### src/rtl/alu_op_sequencer.sv
// Issues one request at a time to the shared ALU datapath and returns its result (optional rsp_flags: ALU_SEQ_FLAGS_EN).
// Latency: rsp_valid rises MULT_LAT / DIV_LAT / 1 edges after the accepting edge (div-by-zero and illegal ops: 1).
// Backpressure: req_ready only in IDLE; a response is held in RESP until rsp_ready, stalling all new requests.
module alu_op_sequencer #(
  parameter int N        = 4,
  parameter int MULT_LAT = 2,
  parameter int DIV_LAT  = 4
) (
  input  logic         clk,
  input  logic         reset,
  input  logic         req_valid,
  output logic         req_ready,
  input  logic [3:0]   req_op,
  input  logic [N-1:0] req_a,
  input  logic [N-1:0] req_b,
  output logic [3:0]   alu_control,
  output logic [N-1:0] alu_a,
  output logic [N-1:0] alu_b,
  input  logic [N-1:0] alu_result,
  output logic         rsp_valid,
  input  logic         rsp_ready,
  output logic [N-1:0] rsp_result,
`ifdef ALU_SEQ_FLAGS_EN
  output logic [1:0]   rsp_flags,
`endif
  output logic         rsp_err
);

  localparam int MAX_LAT = (MULT_LAT > DIV_LAT) ? MULT_LAT : DIV_LAT;
  localparam int CW      = $clog2(MAX_LAT) + 1;

  localparam logic [3:0] OP_MULT = 4'd2;
  localparam logic [3:0] OP_DIV  = 4'd3;
  localparam logic [3:0] OP_LAST = 4'd9;

  typedef enum logic [1:0] {IDLE, EXEC, RESP} state_t;

  state_t        state, state_nxt;
  logic [CW-1:0] cnt;
  logic [CW-1:0] lat_m1;
  logic          op_illegal;
  logic          div_zero;
  logic          accept;
  logic          done;
  logic          err_q;
  logic          div_zero_q;
  logic [N-1:0]  result_nxt;

  assign op_illegal = (req_op > OP_LAST);
  assign div_zero   = (req_op == OP_DIV) && (req_b == '0);
  assign accept     = (state == IDLE) && req_valid;
  assign done       = (state == EXEC) && (cnt == '0);
  assign req_ready  = (state == IDLE);
  assign rsp_valid  = (state == RESP);
  // A zero divisor never reaches the datapath result; the response is forced.
  assign result_nxt = div_zero_q ? '1 : alu_result;

  always_comb begin
    lat_m1 = '0;
    if (req_op == OP_MULT)
      lat_m1 = CW'(MULT_LAT - 1);
    else if ((req_op == OP_DIV) && !div_zero)
      lat_m1 = CW'(DIV_LAT - 1);
  end

  always_ff @(posedge clk or posedge reset) begin
    if (reset)
      state <= IDLE;
    else
      state <= state_nxt;
  end

  always_comb begin
    state_nxt = state;
    case (state)
      IDLE:    if (req_valid)     state_nxt = EXEC;
      EXEC:    if (cnt == '0)     state_nxt = RESP;
      RESP:    if (rsp_ready)     state_nxt = IDLE;
      default:                    state_nxt = IDLE;
    endcase
  end

  always_ff @(posedge clk or posedge reset) begin
    if (reset) begin
      alu_control <= '0;
      alu_a       <= '0;
      alu_b       <= '0;
      cnt         <= '0;
      err_q       <= 1'b0;
      div_zero_q  <= 1'b0;
      rsp_result  <= '0;
      rsp_err     <= 1'b0;
    end else begin
      if (accept) begin
        alu_control <= op_illegal ? 4'b0000 : req_op;
        alu_a       <= req_a;
        alu_b       <= req_b;
        cnt         <= lat_m1;
        err_q       <= op_illegal || div_zero;
        div_zero_q  <= div_zero;
      end else if ((state == EXEC) && (cnt != '0)) begin
        cnt <= cnt - 1'b1;
      end
      if (done) begin
        rsp_result <= result_nxt;
        rsp_err    <= err_q;
      end
    end
  end

`ifdef ALU_SEQ_FLAGS_EN
  always_ff @(posedge clk or posedge reset) begin
    if (reset)
      rsp_flags <= 2'b00;
    else if (done)
      rsp_flags <= {result_nxt[N-1], (result_nxt == '0)};
  end
`endif

endmodule

### config.mk
export PLATFORM = asap7
export DESIGN_NAME = alu_op_sequencer
export DESIGN_NICKNAME = d
export VERILOG_FILES = /design/src/rtl/alu_op_sequencer.sv
export SDC_FILE = /design/constraint.sdc
export NUM_CORES = 1
export LEC_CHECK = 0
export BUFFER_PORTS_ARGS = -buffer_cell BUFx3_ASAP7_75t_R
export CAP_MARGIN = 20
export CORE_UTILIZATION = 40
export CORNER = TC
export CTS_BUF_LIST = BUFx4_ASAP7_75t_R
export DETAILED_ROUTE_END_ITERATION = 8
export HOLD_SLACK_MARGIN = 3.0
export PLACE_DENSITY_LB_ADDON = 0.25
export SLEW_MARGIN = 40
export SYNTH_ARGS = -nofsm -noshare
export SYNTH_HDL_FRONTEND = slang
export SYNTH_SLANG_ARGS = --single-unit
### constraint.sdc
# times in ps, capacitances in fF
create_clock -name clk -period 417 [get_ports clk]
set_input_delay 83.4 -clock clk [delete_from_list [all_inputs] [get_ports clk]]
set_output_delay 83.4 -clock clk [all_outputs]
set_load 5 [all_outputs]
==> metrics <==
total area of sequential cells=just over 9 um^2; number of slew-limit violations in the final report=0; minimum clock period after layout=296 ps; total via count in the routed design=1,244; Synth Register Bits=24; Avg Synthesized Cell Area=0.141 um^2; Area after DPL=23.2 um^2; required time of the worst setup path=334 ps; Worst-Skew Late Latency=~53 ps; dominant combinational cell family by area after synthesis=simple AND/OR/NAND/NOR gates; final RePlAce weighted congestion=a little under 0.5; I/O pin total=39; Worst Setup End Kind=output pin; clock-pin transition on the worst setup and hold timing paths=24 ps; post-synthesis adder-cell area fraction=0%; Via-to-Cell Ratio=5.29; start of the worst register-to-register path=state[0]; number of diodes added for antenna fixing=0; endpoint of the lowest-slack register-to-register path=cnt[1]; starting density of the core=40.9%; H-tree Lvls=1; CTS root buf=BUFx4_ASAP7_75t_R; per-cell routed wire length=1.35 um; fraction of layout instances using a drive strength above 1=a little over two fifths; class of the most critical hold timing path=primary input to async pin; worst r2r path cells=4; worst rel slew slack=79.9%; result of the run=finished clean; die height=8.58 um; Filler Cell Count=around 240; RSZ-0062 raised after global routing=no; half-perimeter wire length of the detailed placement result=262 um; clk_skew=2.98 ps; Crit path arrival time=213 ps; setup slack on the worst flop-to-flop path=approximately 170 ps; multi-input gate area in the final layout=6.49 um^2; clock buffer count from CTS=3; share of synthesized area occupied by flip-flops and latches=a little over half; worst-case vdd ir drop=2.16 mV; full die area=73.6 um^2; remaining global-route overflow=0; maximum number of pins on one net before global-route repair=16; clk buf depth=2; Port Buffer Count=38; Final Hold Vio Count=0; die extent in x=8.58 um; placement row count=24; nets@finish=around 210; critical-path maximum fanout=6; global-route wire length before repair=roughly 540 um; launching element type of the critical path=register; xor and xnor area share after synthesis=0%; vias in the first global route=between 1,000 and 1,500; fraction of the cycle the final worst path needs=71.1%; signed area change from the synthesized netlist to the final layout=35.7%; Routed Antenna Nets=0; hold-fix buffer count after cts=0; post-synth design cell area=roughly 17 um^2; synthesized-area fraction occupied by ao, oa, aoi and oai cells=a little under a fifth; total power density per cell area=15,200 nW/um^2; unique cell type count in the Yosys netlist=27; DRC violation total after the first TritonRoute iteration=25; CTS sink count=24; clock tree from TritonCTS=done; Post-CTS Repair Setup Buffers=0; Resized cells post-CTS=0; final instance area=23.5 um^2; critical path class=register to output pin; total number of yosys warnings=1; core box area=42.3 um^2; GRT Util Overall=5.63%; Setup violations, final=0; number of design rule violations left after detail routing=0; measured slew at the worst slew-check pin=64.4 ps; Detailed Routing Iterations Pass 1=3; fraction of the mapped netlist area in simple logic gates=19.3%; worst hold slack across all endpoints=33.2 ps; setup total negative slack=0 ps; max-cap violations=0; total detailed-routing wirelength=318 um; maximum achievable frequency=between 3000 and 4000 MHz; Cells after Synth=123; reported leakage power=about 17 nW
-- state kept, by name (all words and copies together) (netlist names) --
signal,cells
alu_a,4
alu_b,4
alu_control,4
cnt,3
div_zero_q,1
err_q,1
rsp_err,1
rsp_result,4
state,2
-- power breakdown --
group	switching, mW	internal, mW	total [mW]
combinational	0.107	0.0914	0.198
sequential	0.0192	0.108	0.127
clock	0.0187	0.0132	0.0319
-- metal layers --
layer	vias up	wire length, um	global-route usage [%]	share of wire, %
M7	-	0	0	0
M6	0	0	0	0
M5	0	19	2.82	6.0
M4	22	24	2.08	7.5
M3	57	151	11.0	47
M2	670	122	11.7	38
M1	495	-	-	-
-- cell usage in the layout (no fill, tap or decap) --
master | synthesis | routed
BUFx3_ASAP7_75t_R | 0 | 38
INVx1_ASAP7_75t_R | 32 | 32
DFFASRHQNx1_ASAP7_75t_R | 24 | 24
TIEHIx1_ASAP7_75t_R | 1 | 24
OA21x2_ASAP7_75t_R | 13 | 13
OR2x2_ASAP7_75t_R | 12 | 12
AND3x1_ASAP7_75t_R | 7 | 7
AO21x1_ASAP7_75t_R | 5 | 5
AOI21x1_ASAP7_75t_R | 4 | 4
NAND2x1_ASAP7_75t_R | 3 | 3
BUFx4_ASAP7_75t_R | 0 | 3
BUFx6f_ASAP7_75t_R | 1 | 3
NOR2x1_ASAP7_75t_R | 2 | 2
OA211x2_ASAP7_75t_R | 2 | 2
AND2x2_ASAP7_75t_R | 2 | 2
AND3x4_ASAP7_75t_R | 1 | 1
AND2x4_ASAP7_75t_R | 1 | 1
NAND2x2_ASAP7_75t_R | 1 | 1
OR4x1_ASAP7_75t_R | 1 | 1
OAI22x1_ASAP7_75t_R | 1 | 1
OR3x1_ASAP7_75t_R | 1 | 1
AND4x1_ASAP7_75t_R | 1 | 1
AO33x2_ASAP7_75t_R | 1 | 1
NAND3x1_ASAP7_75t_R | 1 | 1
AO32x2_ASAP7_75t_R | 1 | 1
AND5x1_ASAP7_75t_R | 1 | 1
AO221x1_ASAP7_75t_R | 1 | 1
AO32x1_ASAP7_75t_R | 1 | 1
-- how the worst max path moves through the flow --
stage / from / to / slack, ps
2_1_floorplan: req_valid / cnt[1] / 194
3_3_place_gp: req_valid / cnt[1] / 155
3_5_place_dp: req_valid / cnt[1] / 153
4_1_cts: state[1] / rsp_valid / 122
5_1_grt: state[1] / rsp_valid / 115
6_report: state[1] / rsp_valid / 121
-- worst max-delay path, cell delays in order (launching register included) --
cell                     delay [ps]
DFFASRHQNx1_ASAP7_75t_R          83
INVx1_ASAP7_75t_R                26
AND2x2_ASAP7_75t_R               27
BUFx3_ASAP7_75t_R                24
-- logic make-up after synthesis --
group,count (synthesis)
other,1
flip-flops,24
AO/OA/AOI/OAI,29
AND/OR/NAND/NOR,34
buffers and inverters,35
-- cells in the mapped netlist --
master                   number  area share (%)
OAI22x1_ASAP7_75t_R           1            0.84
OR3x1_ASAP7_75t_R             1            0.51
NAND3x1_ASAP7_75t_R           1            0.93
NOR2x1_ASAP7_75t_R            2             1.0
NAND2x2_ASAP7_75t_R           1            0.84
AND2x4_ASAP7_75t_R            1            0.84
AO32x2_ASAP7_75t_R            1            0.76
AND3x4_ASAP7_75t_R            1             1.2
OR4x1_ASAP7_75t_R             1            0.59
OA211x2_ASAP7_75t_R           2             1.3
AND4x1_ASAP7_75t_R            1            0.59
OR2x2_ASAP7_75t_R            12             6.1
AO221x1_ASAP7_75t_R           1            0.84
AO32x1_ASAP7_75t_R            1            0.67
NAND2x1_ASAP7_75t_R           3             1.5
BUFx6f_ASAP7_75t_R            1            0.84
BUFx2_ASAP7_75t_R             2            0.84
AOI21x1_ASAP7_75t_R           4             2.7
TIEHIx1_ASAP7_75t_R           1            0.25
AO33x2_ASAP7_75t_R            1            0.84
AND2x2_ASAP7_75t_R            2             1.0
AND3x1_ASAP7_75t_R            7             3.5
DFFASRHQNx1_ASAP7_75t_R      24              53
AND5x1_ASAP7_75t_R            1            0.67
INVx1_ASAP7_75t_R            32             8.1
OA21x2_ASAP7_75t_R           13             7.7
AO21x1_ASAP7_75t_R            5             2.5
-- cell type report --
class	count	area share (%)
flip-flops and latches	24	38.7
clock buffers	3	1.30
well taps	48	5.96
inverters	32	5.96
tie cells	24	4.47
repair buffers	41	16.0
multi-input cells	63	27.6
-- through the flow --
step | power (mW) | cells | util [%] | setup slack (ps)
6_report | 0.357 | 235 | 55.5 | 121
5_1_grt | 0.369 | 235 | 55.5 | 115
4_1_cts | 0.359 | 235 | 55.5 | 122
3_5_place_dp | 0.328 | 232 | 54.8 | 153
3_3_place_gp | 0.325 | 229 | 53.8 | 155
2_1_floorplan | 0.278 | 146 | - | 194
(Power assumes the default switching activity.)
